[config.mk]
export PLATFORM = asap7
export DESIGN_NAME = mips_hazard_ctrl
export DESIGN_NICKNAME = d
export VERILOG_FILES = /design/src/rtl/mips_hazard_pkg.sv /design/src/rtl/mips_load_use_detect.sv /design/src/rtl/mips_hazard_ctrl.sv
export SDC_FILE = /design/constraint.sdc
export NUM_CORES = 1
export LEC_CHECK = 0
export BUFFER_PORTS_ARGS = -buffer_cell BUFx2_ASAP7_75t_R
export CORE_MARGIN = 2
export CORE_UTILIZATION = 48
export CORNER = TC
export CTS_CLUSTER_DIAMETER = 5
export DETAILED_ROUTE_END_ITERATION = 12
export PLACE_DENSITY = 0.83
export RECOVER_POWER = 50
export REMOVE_ABC_BUFFERS = 1
export SYNTH_ARGS = -nofsm -noshare
export SYNTH_HDL_FRONTEND = slang
export SYNTH_SLANG_ARGS = --single-unit
[constraint.sdc]
# times in ps, capacitances in fF
create_clock -name CLK -period 280 [get_ports CLK]
set_input_delay 28 -clock CLK [delete_from_list [all_inputs] [get_ports CLK]]
set_output_delay 28 -clock CLK [all_outputs]
set_load 1 [all_outputs]
[src/rtl/mips_hazard_pkg.sv]
// Shared types and constants for the MIPS pipeline hazard controller.
// Optional perf counters in the top are enabled by HAZARD_PERF_CNT_EN.
package mips_hazard_pkg;

  localparam int REG_ADDR_W = 5;
  localparam int HZ_STATE_W = 2;

  localparam logic [REG_ADDR_W-1:0] ZERO_REG = '0;

  typedef enum logic [HZ_STATE_W-1:0] {
    RUN      = 2'd0,
    STALL    = 2'd1,
    MEM_WAIT = 2'd2
  } hz_state_t;

endpackage

[src/rtl/mips_load_use_detect.sv]
// Combinational load-use comparator between the ID and EX stages.
// Kept standalone so a forwarding unit can reuse it.
module mips_load_use_detect
  import mips_hazard_pkg::*;
(
  input  logic                  ex_mem_read,
  input  logic [REG_ADDR_W-1:0] ex_rt,
  input  logic [REG_ADDR_W-1:0] id_rs,
  input  logic [REG_ADDR_W-1:0] id_rt,
  input  logic                  id_uses_rt,
  output logic                  lu_hazard
);

  logic rs_hit;
  logic rt_hit;

  assign rs_hit = (ex_rt == id_rs);
  assign rt_hit = id_uses_rt & (ex_rt == id_rt);

  assign lu_hazard = ex_mem_read
                   & (ex_rt != ZERO_REG)
                   & (rs_hit | rt_hit);

endmodule

[src/rtl/mips_hazard_ctrl.sv]
// Hazard controller: load-use stalls, MEM-stage branch flushes, dmem waits.
// Define HAZARD_PERF_CNT_EN to build the stall/flush performance counters.
module mips_hazard_ctrl
  import mips_hazard_pkg::*;
#(
  parameter int LU_STALL_CYCLES = 1,
  parameter int MEM_TIMEOUT     = 255,
  parameter int CNT_W           = 16
) (
  input  logic                  CLK,
  input  logic                  RST_N,
  input  logic [REG_ADDR_W-1:0] id_rs,
  input  logic [REG_ADDR_W-1:0] id_rt,
  input  logic                  id_uses_rt,
  input  logic                  ex_mem_read,
  input  logic [REG_ADDR_W-1:0] ex_rt,
  input  logic                  mem_pc_src,
  input  logic                  dmem_busy,
  output logic                  pc_write,
  output logic                  if_id_write,
  output logic                  if_id_flush,
  output logic                  id_ex_bubble,
  output logic                  ex_mem_flush,
  output logic                  pipe_freeze,
  output logic [HZ_STATE_W-1:0] hz_state,
  output logic                  mem_timeout,
  output logic [CNT_W-1:0]      stall_cycles,
  output logic [CNT_W-1:0]      flush_count
);

  localparam int SC_W = 4;
  localparam int WC_W = 8;
  localparam logic [SC_W-1:0] LU_INIT = SC_W'(LU_STALL_CYCLES - 1);
  localparam logic [WC_W-1:0] TO_VAL  = WC_W'(MEM_TIMEOUT);
  localparam logic [WC_W-1:0] WC_MAX  = '1;

  hz_state_t       state, state_nxt;
  hz_state_t       saved, saved_nxt;
  hz_state_t       eff;
  logic [SC_W-1:0] scnt, scnt_nxt;
  logic [WC_W-1:0] wcnt, wcnt_nxt;
  logic            to_nxt;
  logic            lu_hazard;

  mips_load_use_detect u_lud (
    .ex_mem_read (ex_mem_read),
    .ex_rt       (ex_rt),
    .id_rs       (id_rs),
    .id_rt       (id_rt),
    .id_uses_rt  (id_uses_rt),
    .lu_hazard   (lu_hazard)
  );

  // On release from MEM_WAIT the pre-freeze state decides the outputs.
  assign eff = (state == MEM_WAIT) ? saved : state;

  always_comb begin
    pc_write     = 1'b1;
    if_id_write  = 1'b1;
    if_id_flush  = 1'b0;
    id_ex_bubble = 1'b0;
    ex_mem_flush = 1'b0;
    pipe_freeze  = 1'b0;
    state_nxt    = RUN;
    saved_nxt    = saved;
    scnt_nxt     = scnt;
    wcnt_nxt     = '0;
    to_nxt       = mem_timeout;
    if (!RST_N) begin
      pc_write     = 1'b0;
      if_id_write  = 1'b0;
      if_id_flush  = 1'b1;
      id_ex_bubble = 1'b1;
      ex_mem_flush = 1'b1;
    end else if (dmem_busy) begin
      pipe_freeze = 1'b1;
      pc_write    = 1'b0;
      if_id_write = 1'b0;
      state_nxt   = MEM_WAIT;
      if (state != MEM_WAIT) begin
        saved_nxt = (state == STALL) ? STALL : RUN;
      end else begin
        wcnt_nxt = (wcnt == WC_MAX) ? wcnt : wcnt + 1'b1;
        if (wcnt_nxt >= TO_VAL) to_nxt = 1'b1;
      end
    end else if (mem_pc_src) begin
      if_id_flush  = 1'b1;
      id_ex_bubble = 1'b1;
      ex_mem_flush = 1'b1;
      scnt_nxt     = '0;
    end else if (eff == STALL) begin
      pc_write     = 1'b0;
      if_id_write  = 1'b0;
      id_ex_bubble = 1'b1;
      scnt_nxt     = scnt - 1'b1;
      state_nxt    = (scnt <= 1) ? RUN : STALL;
    end else if (lu_hazard) begin
      pc_write     = 1'b0;
      if_id_write  = 1'b0;
      id_ex_bubble = 1'b1;
      if (LU_STALL_CYCLES > 1) begin
        scnt_nxt  = LU_INIT;
        state_nxt = STALL;
      end
    end
  end

  always_ff @(posedge CLK) begin
    if (!RST_N) begin
      state       <= RUN;
      saved       <= RUN;
      scnt        <= '0;
      wcnt        <= '0;
      mem_timeout <= 1'b0;
    end else begin
      state       <= state_nxt;
      saved       <= saved_nxt;
      scnt        <= scnt_nxt;
      wcnt        <= wcnt_nxt;
      mem_timeout <= to_nxt;
    end
  end

  assign hz_state = state;

`ifdef HAZARD_PERF_CNT_EN
  localparam logic [CNT_W-1:0] CNT_MAX = '1;

  always_ff @(posedge CLK) begin
    if (!RST_N) begin
      stall_cycles <= '0;
      flush_count  <= '0;
    end else begin
      if (!pc_write && stall_cycles != CNT_MAX)
        stall_cycles <= stall_cycles + 1'b1;
      if (if_id_flush && flush_count != CNT_MAX)
        flush_count <= flush_count + 1'b1;
    end
  end
`else
  assign stall_cycles = '0;
  assign flush_count  = '0;
`endif

endmodule
== Word-level counts from Yosys, hierarchy flattened ==
Index checks and enable logic that the tools add are counted.

* Eq/ne operators: 7
* Bitwise operators: 8
* Magnitude comparators: 2
* Add/subtract/negate cells: 2
* Reductions and logical operators: 7
* Muxes and demuxes: 24

{| class="wikitable"
|+ Operators with widths
! cell !! number
|-
| $mux W1 || 19
|-
| $eq A5 B5 Y1 || 2
|-
| $add A8 B1 Y8 const B || 1
|-
| $eq A8 B8 Y1 const B || 1
|-
| $ge A8 B8 Y1 const B || 1
|-
| $mux W4 || 2
|-
| $mux W8 || 1
|-
| $reduce_bool A5 Y1 || 1
|-
| $eq A2 B1 Y1 const B || 2
|-
| $le A4 B1 Y1 const B || 1
|-
| $mux W2 || 2
|-
| $not A1 Y1 || 4
|-
| $reduce_and A2 Y1 || 2
|-
| $reduce_or A4 Y1 || 1
|-
| $sub A4 B1 Y4 const B || 1
|-
| $and A1 B1 Y1 || 3
|-
| $reduce_and A3 Y1 || 1
|-
| $reduce_or A3 Y1 || 1
|-
| $eq A2 B2 Y1 const B || 1
|-
| $ne A2 B2 Y1 const B || 1
|-
| $reduce_bool A2 Y1 || 1
|-
| $or A1 B1 Y1 || 1
|}

* Output and inout bits: 41
* Logic and storage cells: 56
* Flip-flop bits (word level): 17
* Bits of input ports: 21

== Depth between registers and ports, before layout ==
Gate-level depths: netlist (run 1).

* Depth after elaboration: 9
* Gate-level depth with buffers: 6
* Mapped depth without buffers: 5

== Hierarchy ==
A second synthesis (run 1) with hierarchy kept.

* Cells, all modules: 140
* Area, all modules: 16.286 µm²

{| class="wikitable"
|+ Modules (own cells, without submodules)
! module !! area an instance (µm²) !! times used !! cells each !! sequential area each (µm²)
|-
| mips_hazard_ctrl || 14.070 || 1 || 125 || 4.666
|-
| mips_load_use_detect || 2.216 || 1 || 15 || 0.000
|}

== Worst setup path before layout (run 1) ==
No wires, ideal clock.

* Path kind: flip-flop to flip-flop
* Start point: register wcnt[0]
* End point: register mem_timeout
* Setup time: 20.3 ps
* Path buffers: 1
* Clock period less this slack: 235.2 ps
* Data required time: 259.7 ps
* Path slack: 44.8 ps
* Stages on the path, launching flop included: 7
* Arrival: 214.8 ps
* Cells stage by stage: DFFHQNx1 -> BUFx6f -> OR4x2 -> NOR2x2 -> OR3x1 -> AND3x2 -> AO32x2

* Longest elaborated chain between the ends: 4
* Elaborated cells between the ends (all ways): 5
* Classes of those cells: add/sub (1); order compare (1); eq/ne (1); mux (1); reduce/logical (1)

{| class="wikitable"
|+ RTL lines
! what !! line !! text
|-
| start: declaration || mips_hazard_ctrl.sv:41 || <nowiki>logic [WC_W-1:0] wcnt, wcnt_nxt;</nowiki>
|-
| start signal: assignment || mips_hazard_ctrl.sv:119 || <nowiki>wcnt <= wcnt_nxt;</nowiki>
|-
| $add A8 B1 Y8 or $eq A8 B8 Y1 (tied branches) || mips_hazard_ctrl.sv:83 || <nowiki>wcnt_nxt = (wcnt == WC_MAX) ? wcnt : wcnt + 1'b1;</nowiki>
|-
| $mux W8 (*) || mips_hazard_ctrl.sv:83 ||
|-
| $ge A8 B8 Y1 (*) || mips_hazard_ctrl.sv:84 || <nowiki>if (wcnt_nxt >= TO_VAL) to_nxt = 1'b1;</nowiki>
|-
| $reduce_and A3 Y1 (no line) (*) || - ||
|-
| end signal: assignment || mips_hazard_ctrl.sv:120 || <nowiki>mem_timeout <= to_nxt;</nowiki>
|-
| end: declaration || mips_hazard_ctrl.sv:26 || <nowiki>output logic mem_timeout,</nowiki>
|}

Mark *: on every way between the ends. The rest lies on a longest branch, timed or not.
A chain may end at the register's enable or synchronous reset.

== Worst setup path after layout (run 1) ==
* Start point: register state[0], in the netlist hz_state[0]
* End point: output port if_id_write

* Longest elaborated chain between the ends: 7

{| class="wikitable"
|+ RTL lines
! what !! line !! text
|-
| start: declaration || mips_hazard_ctrl.sv:37 || <nowiki>hz_state_t state, state_nxt;</nowiki>
|-
| start signal: assignment || mips_hazard_ctrl.sv:116 || <nowiki>state <= state_nxt;</nowiki>
|-
| $eq A2 B2 Y1 || mips_hazard_ctrl.sv:55 || <nowiki>assign eff = (state == MEM_WAIT) ? saved : state;</nowiki>
|-
| $mux W2 (*) || mips_hazard_ctrl.sv:55 ||
|-
| $eq A2 B1 Y1 (*) || mips_hazard_ctrl.sv:91 || <nowiki>end else if (eff == STALL) begin</nowiki>
|-
| $mux W1 (*) || mips_hazard_ctrl.sv:91 ||
|-
| $mux W1 (*) || mips_hazard_ctrl.sv:86 || <nowiki>end else if (mem_pc_src) begin</nowiki>
|-
| $mux W1 (*) || mips_hazard_ctrl.sv:75 || <nowiki>end else if (dmem_busy) begin</nowiki>
|-
| $mux W1 (*) || mips_hazard_ctrl.sv:69 || <nowiki>if (!RST_N) begin</nowiki>
|-
| end: declaration || mips_hazard_ctrl.sv:20 || <nowiki>output logic if_id_write,</nowiki>
|}

Marked as above.

==> results of run 1 <==
-- what timing repair did --
item / in CTS / in global routing
cloned: 0 / 0
hold endpoints to repair: 0 / 0
resized for setup: 3 / 4
setup endpoints to repair: 2 / 2
setup buffers: 2 / 2
pin swaps: 0 / 3
-- power breakdown --
| part | switching [W] | total, W | internal (W) |
|---|---|---|---|
| sequential | 0.00000106 | 0.0000696 | 0.0000685 |
| clock | 0.0000217 | 0.0000393 | 0.0000176 |
| combinational | 0.0000145 | 0.0000312 | 0.0000167 |
-- registers in the layout (all words and copies together) (netlist names) --
register     flops
mem_timeout      1
wcnt             8
scnt             4
hz_state         2
saved            1
-- logic make-up after synthesis --
| logic type | count (synthesis) |
|---|---|
| compound gates | 25 |
| xor+xnor | 11 |
| fa+ha+maj | 1 |
| buf+inv | 50 |
| flops | 16 |
| other cells | 1 |
| simple gates | 39 |
-- stage by stage --
stage / std cells / setup slack (ps) / total power [W] / TNS (ps)
5_1_grt: 220 / -3.55 / 0.000144 / -6.71
6_report: 220 / 6.14 / 0.000140 / 0
4_1_cts: 218 / 2.35 / 0.000139 / 0
2_1_floorplan: 138 / 42.7 / 0.0000917 / 0
3_3_place_gp: 212 / 33.6 / 0.000102 / 0
3_5_place_dp: 212 / 30.6 / 0.000102 / 0
-- layout make-up --
cell class	count	area, um2	area share
timing repair buffer	36	2.76	0.139
tie	32	1.40	0.0707
sequential	16	4.67	0.236
clock buffer	4	0.335	0.0169
inverter	14	0.627	0.0317
tap	42	1.22	0.0619
multi-input combinational	76	8.78	0.444
-- worst reg2reg max path, delay by kind of cell (launching register included) --
kind	cells	stage delay [ps]
flops	1	72
simple gates	4	131
compound gates	1	28
-- metal layers --
layer | share of wire | wire [um] | vias up | GRT usage
M5 | 0.084 | 31 | 0 | 0.0238
M7 | 0 | 0 | - | 0
M4 | 0.15 | 56 | 36 | 0.0402
M6 | 0 | 0 | 0 | 0
M1 | - | - | 481 | -
M2 | 0.30 | 109 | 574 | 0.0677
M3 | 0.46 | 169 | 71 | 0.0920
-- how the worst max path moves through the flow --
stage / startpoint / end / slack (ps) / cells past startpoint
after CTS: hz_state[1] / if_id_write / 2 / 6
after floorplan: wcnt[0] / mem_timeout / 43 / 5
after detailed placement: ex_rt[3] / if_id_write / 31 / 7
after global routing: hz_state[0] / if_id_write / -4 / 6
after global placement: ex_rt[3] / if_id_write / 34 / 7
final: hz_state[0] / if_id_write / 6 / 6
-- synthesized netlist by cell type (all sizes together) --
cell / instances
BUF: 36
AO21: 4
OAI21: 3
AOI21: 4
AND2: 7
OR4: 5
INV: 14
DFFHQN: 16
OR3: 6
AND3: 7
OR5: 3
MAJ: 1
AO32: 1
XOR2: 9
OA31: 1
OA21: 7
OA211: 4
AOI22: 1
NAND2: 7
NOR2: 4
TIELO: 1
XNOR2: 2
-- cells in the final DEF, fill, tap and decap left out, drive strengths merged, types with 4 or more instances in the layout --
| cell type | n |
|---|---|
| AND2 | 7 |
| AND3 | 7 |
| AO21 | 4 |
| AOI21 | 4 |
| BUF | 40 |
| DFFHQN | 16 |
| INV | 14 |
| NAND2 | 7 |
| NOR2 | 4 |
| OA21 | 7 |
| OA211 | 4 |
| OR3 | 6 |
| OR4 | 5 |
| TIELO | 32 |
| XOR2 | 9 |
==> impl_metrics.tcl, run 1 <==
set metrics [dict create \
    status "finished clean" \
    min_path_cells 2 \
    postLayoutCoreUtil 0.604 \
    ys_ff_latch 16 \
    grt_max_degree 10 \
    postCtsHoldBufs 0 \
    critPathMaxStageDelay_ps 68 \
    core_um2 32.8 \
    period_share 0.978 \
    crit_buf_inv 2 \
    clock_skew_ps 3.95 \
    num-fill-cells 185 \
    syn_area_um2 16.6 \
    path_clk_slew_ps 30 \
    start_util 0.506 \
    rsz0062_at_grt "yes" \
    hold_end "scnt[0]" \
    yosysTopAreaCellShare 0.281 \
    syn_inst 143 \
    first_pass_iters 2 \
    yosys_warnings 1 \
    yosys.area_share.simple 0.230 \
    gp_congestion 0.552 \
    synth_largest_area_cell "DFFHQNx1" \
    cts_sinks 16 \
    finalHoldViolCount 0 \
    wl_um 367 \
    synth_compound_area_frac 0.172 \
    fin_hold_ws_ps 6.20 \
    cp.arrival_ps 246 \
    crit_fanout 4 \
    maxClockFrequency_mhz 3650 \
    viasPerCell 5.28 \
    critPathSlowestCell "DFFHQNx1" \
    cts_made_buffers 3 \
    clk_path_buf_depth 2 \
    postRouteAntennaNets 0 \
    drt_iter0_drc 19 \
    cts_tree "built" \
    powerDensity_mw_per_mm2 7080 \
    cap_violations 0 \
    synth_comb_area_leader "simple AND/OR/NAND/NOR gates" \
    reg2regPathDepth 5 \
    fp.dieH_um 9.88 \
    drive_gt1_frac 0.455 \
    routedWlPerCell_um 1.67 \
    timing.rr.start "wcnt[1]" \
    die_w_um 9.88 \
    port_buffers 29 \
    h-tree-depth 1 \
    cp.required_ps 252 \
    cp-end-kind "primary output" \
    synth_fa_ha_area_frac 0.00792 \
    num_rows 21 \
    synth_area_per_cell_um2 0.116 \
    r2r-end "mem_timeout" \
    timing.final.crit_period_ps 274 \
    die_area_um2 97.5 \
    synth_xor_area_frac 0.106 \
    synth_area_leaders "DFFHQNx1, BUFx2, XOR2x2" \
    grt_pass1_wl_um 577 \
    ff2ff_setup_slack_ps 41 \
    worstMarginPinSlew_ps 51.1 \
    p_leak_nw 16.6 \
    path_cells "INVx1, AND2x4, NOR2x2, OA21x2, OA211x2, BUFx3" \
    dp_hpwl_um 322 \
    syn_to_final_growth_pct 19.4 \
    path_delay_family "flip-flops" \
    antenna_cells 0 \
    dpl_cell_area_um2 18.8 \
    setup_violations 0 \
    grt_use_total 0.0453 \
    stdcell_area_um2 19.8 \
    worst_setup_path_start_kind "flip-flop" \
    yosysSeqAreaShare 0.281 \
    critPathKind "flip-flop to primary output" \
    finalMaxSlewViolations 0 \
    grt-ovfl-total 0 \
    hp-start "RST_N" \
    boundaryPins 62 \
    max-vdd-ir-drop_uv 4780 \
    relSlewSlack 0.840 \
    nNetsFinal 200 \
    hp-class "primary input to flip-flop" \
    route.detailed.drc 0 \
    clock_latency_ps 44 \
    ys_types 29 \
    vias 1162 \
    root_buffer "BUFx2" \
    first_global_vias 1214 \
]
Power figures use the tool's default switching activity.
==> run 2: changes to the inputs <==
--- a/config.mk
+++ b/config.mk
@@ -14,6 +14,7 @@
 export PLACE_DENSITY = 0.83
 export RECOVER_POWER = 50
 export REMOVE_ABC_BUFFERS = 1
+export SLEW_MARGIN = 20
 export SYNTH_ARGS = -nofsm -noshare
 export SYNTH_HDL_FRONTEND = slang
 export SYNTH_SLANG_ARGS = --single-unit
==> constraint.sdc (replaced) <==
# times in ps, capacitances in fF
create_clock -name CLK -period 253 [get_ports CLK]
set_input_delay 25.3 -clock CLK [delete_from_list [all_inputs] [get_ports CLK]]
set_output_delay 25.3 -clock CLK [all_outputs]
set_load 1 [all_outputs]
==> run 2 against run 1 <==
The flow now finishes with violations (negative setup slack). Clock power rose by 11%. Worst hold slack got worse by 3.4 ps. Final cell count rose by 2.3%. Sequential share of layout area fell by 0.44 points. Power rose by 11%. Flip-flop and latch count did not move. Register-to-register slack got worse by 26 ps. Critical path type unchanged.
==> impl_metrics.tcl, run 2 (same netlist as run 1, synthesis figures left out) <==
set metrics [dict create \
    status "complete, but fails checks" \
    violations "negative setup slack" \
    start_util 0.506 \
    boundaryPins 62 \
    seq_power_share 0.495 \
    h-tree-depth 1 \
    p_switching_w 0.0000414 \
    vias 1218 \
    place_ws_ps 8.82 \
    r2r-end "mem_timeout" \
    cts_tree "built" \
    finalMaxSlewViolations 0 \
    clock_skew_ps 4.59 \
    worstMarginPinSlew_ps 43.4 \
    crit_fanout 4 \
    multiInputGateArea_um2 8.72 \
    antenna_cells 0 \
    ff2ff_setup_slack_ps 15 \
    drive_gt1_frac 0.459 \
    rsz0062_at_grt "yes" \
    num_rows 21 \
    hp-start "RST_N" \
    seq_area_um2 4.67 \
    fin_ws_ps -16.0 \
    hold_end "scnt[0]" \
    switching_share 0.266 \
    clock_latency_ps 45 \
    cp.arrival_ps 244 \
    finalHoldViolCount 0 \
    path_clk_slew_ps 31 \
    fp.dieH_um 9.88 \
    routedWlPerCell_um 1.64 \
    first_pass_iters 2 \
    cts_sinks 16 \
    dp_hpwl_um 330 \
    largest_register_ffs 8 \
    port_buffers 29 \
    timing.rr.start "wcnt[2]" \
    mostFrequentLayoutCell "TIELOx1" \
    core_um2 32.8 \
    syn_to_final_growth_pct 21.6 \
    p_comb_frac 0.224 \
    mostFrequentLayoutCells "TIELOx1, BUFx2, DFFHQNx1, BUFx3, INVx1" \
    fin_hold_ws_ps 2.78 \
    viasPerCell 5.41 \
    die_area_um2 97.5 \
    grt_pass1_wl_um 593 \
    first_global_vias 1225 \
    setup_violations 3 \
    min_path_cells 2 \
    grt_max_degree 10 \
    largest_register "wcnt" \
    critPathKind "flip-flop to primary output" \
    cts_made_buffers 3 \
    grt-ovfl-total 0 \
    num-fill-cells 190 \
    timing.final.crit_period_ps 269 \
    powerDensity_mw_per_mm2 7710 \
    clk_path_buf_depth 2 \
    relSlewSlack 0.865 \
    cp.required_ps 228 \
    nNetsFinal 205 \
    pwr-share-clk 0.282 \
    worst_setup_path_start_kind "flip-flop" \
    p_leak_nw 17.6 \
    max-vdd-ir-drop_uv 4400 \
    wl_um 368 \
    die_w_um 9.88 \
    route.detailed.drc 0 \
    drt_iter0_drc 10 \
    intPower_w 0.000114 \
    hp-class "primary input to flip-flop" \
    postRouteAntennaNets 0 \
    maxClockFrequency_mhz 3720 \
    grt_use_total 0.0460 \
    gp_congestion 0.548 \
    root_buffer "BUFx2" \
    period_share 1.06 \
    reg2regPathDepth 5 \
    cap_violations 0 \
    cp-end-kind "primary output" \
]
run 2: cell types whose count changed in the layout (fill, tap and decap cells not counted):
cell / before / now
INVx2: 1 / 0
BUFx2: 30 / 29
BUFx3: 9 / 15
INVx1: 13 / 14
NOR2x2: 2 / 1
NOR2x1: 2 / 3
run 2: through the flow:
step            util  area [um2]  instances  setup TNS [ps]  power (W)
4_1_cts        0.615        20.1        224           -41.5   0.000155
6_report       0.615        20.2        225           -40.9   0.000155
2_1_floorplan      -        15.2        138               0   0.000101
3_3_place_gp   0.588        19.3        217               0   0.000113
3_5_place_dp   0.588        19.3        217               0   0.000113
5_1_grt        0.615        20.2        225           -61.0   0.000159
run 2: power groups by stage:
| stage | clock, W | combinational [W] | sequential [W] |
|---|---|---|---|
| floorplan | 0 | 0.0000212 | 0.0000802 |
| global placement | 0 | 0.0000327 | 0.0000801 |
| detailed placement | 0 | 0.0000332 | 0.0000802 |
| CTS | 0.0000435 | 0.0000342 | 0.0000769 |
| global route | 0.0000457 | 0.0000367 | 0.0000770 |
| finish | 0.0000438 | 0.0000347 | 0.0000769 |
run 2: worst max-delay path: stages (launching register included):
cell      delay, ps
DFFHQNx1         67
INVx1            21
AND2x4           24
NOR2x2           11
OA21x2           19
OA211x2          34
BUFx3            21
run 2: repair_timing:
action	4_1_cts	5_1_grt
pin swaps	2	1
setup buffers	3	1
hold buffers	0	0
setup endpoints to repair	3	3
resized for setup	7	0
run 2: worst max path at each step:
stage / start / to / slack [ps]
after floorplan: wcnt[0] / mem_timeout / 16
after global placement: ex_rt[3] / if_id_write / 12
after detailed placement: ex_rt[3] / if_id_write / 9
after CTS: hz_state[0] / if_id_write / -16
after global routing: hz_state[0] / if_id_write / -23
final: hz_state[0] / if_id_write / -16
run 2: cell type report:
cell class              count  share of cell area
inverters                  14              0.0304
flip-flops and latches     16               0.231
multi-input cells          76               0.432
repair buffers             41               0.159
well taps                  42              0.0607
clock buffers               4              0.0166
tie cells                  32              0.0694
run 2: routing by layer:
metal | global-route usage | routed length (um)
M2 | 0.0669 | 101
M3 | 0.0967 | 176
M4 | 0.0447 | 65
M5 | 0.0179 | 25
M6 | 0 | 0
M7 | 0 | 0
==> run 3: changes to the inputs <==
--- a/config.mk
+++ b/config.mk
@@ -7,11 +7,11 @@
 export LEC_CHECK = 0
 export BUFFER_PORTS_ARGS = -buffer_cell BUFx2_ASAP7_75t_R
 export CORE_MARGIN = 2
-export CORE_UTILIZATION = 48
+export CORE_UTILIZATION = 45
 export CORNER = TC
 export CTS_CLUSTER_DIAMETER = 5
 export DETAILED_ROUTE_END_ITERATION = 12
-export PLACE_DENSITY = 0.83
+export PLACE_DENSITY = 0.79
 export RECOVER_POWER = 50
 export REMOVE_ABC_BUFFERS = 1
 export SLEW_MARGIN = 20
==> run 3 against run 2 <==
The flow still finishes with violations (negative setup slack). Die area increased by 3.9%. Fmax increased by 1.3%. Final cell count increased by 0.44%. First-iteration DRC count increased by 80%.
==> impl_metrics.tcl, run 3 (same netlist as run 1, synthesis figures left out) <==
set metrics [dict create \
    reg2regPathDepth 5 \
    wl_m2_um 117 \
    fin_ws_ps -12.6 \
    max-vdd-ir-drop_uv 1940 \
    fp.dieH_um 10.1 \
    p_comb_frac 0.224 \
    grt_max_degree 10 \
    min_path_cells 2 \
    pwr-share-clk 0.284 \
    largest_register_ffs 8 \
    cap_violations 0 \
    routedWlPerCell_um 1.67 \
    intPower_w 0.000114 \
    dp_hpwl_um 331 \
    crit_fanout 4 \
    route.m3.wl_um 187 \
    wl_um 377 \
    cp.required_ps 228 \
    worstMarginPinSlew_ps 44.8 \
    dp.cells 217 \
    start_util 0.488 \
    core_um2 34.0 \
    cts_sinks 16 \
    timing.final.crit_period_ps 266 \
    cts_tree "built" \
    antenna_cells 0 \
    mostFrequentLayoutCell "TIELOx1" \
    port_buffers 29 \
    first_global_vias 1224 \
    final_cells 226 \
    seq_power_share 0.493 \
    wl_m4_um 50 \
    maxClockFrequency_mhz 3760 \
    drt_iter0_drc 18 \
    drive_gt1_frac 0.467 \
    rsz0062_at_grt "yes" \
    viasPerCell 5.31 \
    status "complete, but fails checks" \
    cp.arrival_ps 240 \
    root_buffer "BUFx2" \
    mostFrequentLayoutCells "TIELOx1, BUFx2, DFFHQNx1, BUFx3, INVx1" \
    grt-ovfl-total 0 \
    first_pass_iters 2 \
    grt_use_total 0.0451 \
    p_leak_nw 17.8 \
    worst_setup_path_start_kind "flip-flop" \
    hp-class "primary input to flip-flop" \
    num_rows 21 \
    powerDensity_mw_per_mm2 7710 \
    route.detailed.drc 0 \
    finalMaxSlewViolations 0 \
    switching_share 0.270 \
    p_switching_w 0.0000422 \
    violations "negative setup slack" \
    finalHoldViolCount 0 \
    vias 1200 \
    boundaryPins 62 \
    die_w_um 10.1 \
    nNetsFinal 206 \
    syn_to_final_growth_pct 22.3 \
    clock_skew_ps 3.79 \
    cp-end-kind "primary output" \
    largest_register "wcnt" \
    period_share 1.05 \
    setup_violations 3 \
    relSlewSlack 0.860 \
    postCtsHoldBufs 0 \
    h-tree-depth 1 \
    postLayoutCoreUtil 0.596 \
    grt_pass1_wl_um 580 \
    clk_path_buf_depth 2 \
    postRouteAntennaNets 0 \
    die_area_um2 101 \
    critPathKind "flip-flop to primary output" \
    path_clk_slew_ps 29 \
    gp_congestion 0.523 \
    cts_made_buffers 3 \
    clock_latency_ps 45 \
]
-- run 3: changes by cell type in the layout (fill, tap and decap cells not counted), sizes merged --
| cell | before | now |
|---|---|---|
| BUF | 45 | 46 |
-- run 3: cell type report --
type,instances,area (um2)
repair buffers,42,3.30
clock buffers,4,0.335
multi-input cells,76,8.72
well taps,42,1.22
fillers,190,13.7
tie cells,32,1.40
flip-flops and latches,16,4.67
inverters,14,0.627
-- run 3: power by group through the flow --
| stage | clock [W] | sequential (W) | combinational, W |
|---|---|---|---|
| 4_1_cts | 0.0000442 | 0.0000769 | 0.0000343 |
| 6_report | 0.0000444 | 0.0000770 | 0.0000349 |
| 5_1_grt | 0.0000466 | 0.0000770 | 0.0000368 |
| 3_5_place_dp | 0 | 0.0000802 | 0.0000333 |
| 2_1_floorplan | 0 | 0.0000802 | 0.0000212 |
| 3_3_place_gp | 0 | 0.0000802 | 0.0000326 |
-- run 3: routing by layer --
metal	part of all wire	GRT usage	vias to the layer above
M6	0	0	0
M7	0	0	-
M4	0.13	0.0350	34
M1	-	-	493
M5	0.058	0.0161	0
M3	0.50	0.0979	83
M2	0.31	0.0711	590
-- run 3: worst paths after layout --
check                   start           to  slack (ps)
setup / recovery  hz_state[0]     pc_write         -13
setup reg to reg      wcnt[2]  mem_timeout          13
hold / removal          RST_N      scnt[0]           2
hold reg to reg   mem_timeout  mem_timeout          68
-- run 3: critical path: stages (launching register included) --
cell	delay (ps)
DFFHQNx1	68
INVx1	21
AND2x4	23
NOR2x2	11
OA21x2	18
OA211x2	33
BUFx3	20
-- run 3: repair_timing --
action	CTS	global route
setup endpoints to repair	3	3
hold endpoints to repair	0	0
gates resized for setup	7	1
setup buffers	4	1
pin swaps	2	1
-- run 3: through the flow --
step	power, W	area [um2]	setup TNS, ps	worst slack (ps)	hold WS, ps
5_1_grt	0.000160	20.3	-52.8	-18.6	0.533
3_5_place_dp	0.000113	19.3	0	11.0	55.7
4_1_cts	0.000155	20.2	-33.6	-12.9	2.36
3_3_place_gp	0.000113	19.3	0	12.4	55.5
2_1_floorplan	0.000101	15.2	0	15.7	28.4
6_report	0.000156	20.3	-34.4	-12.6	2.39
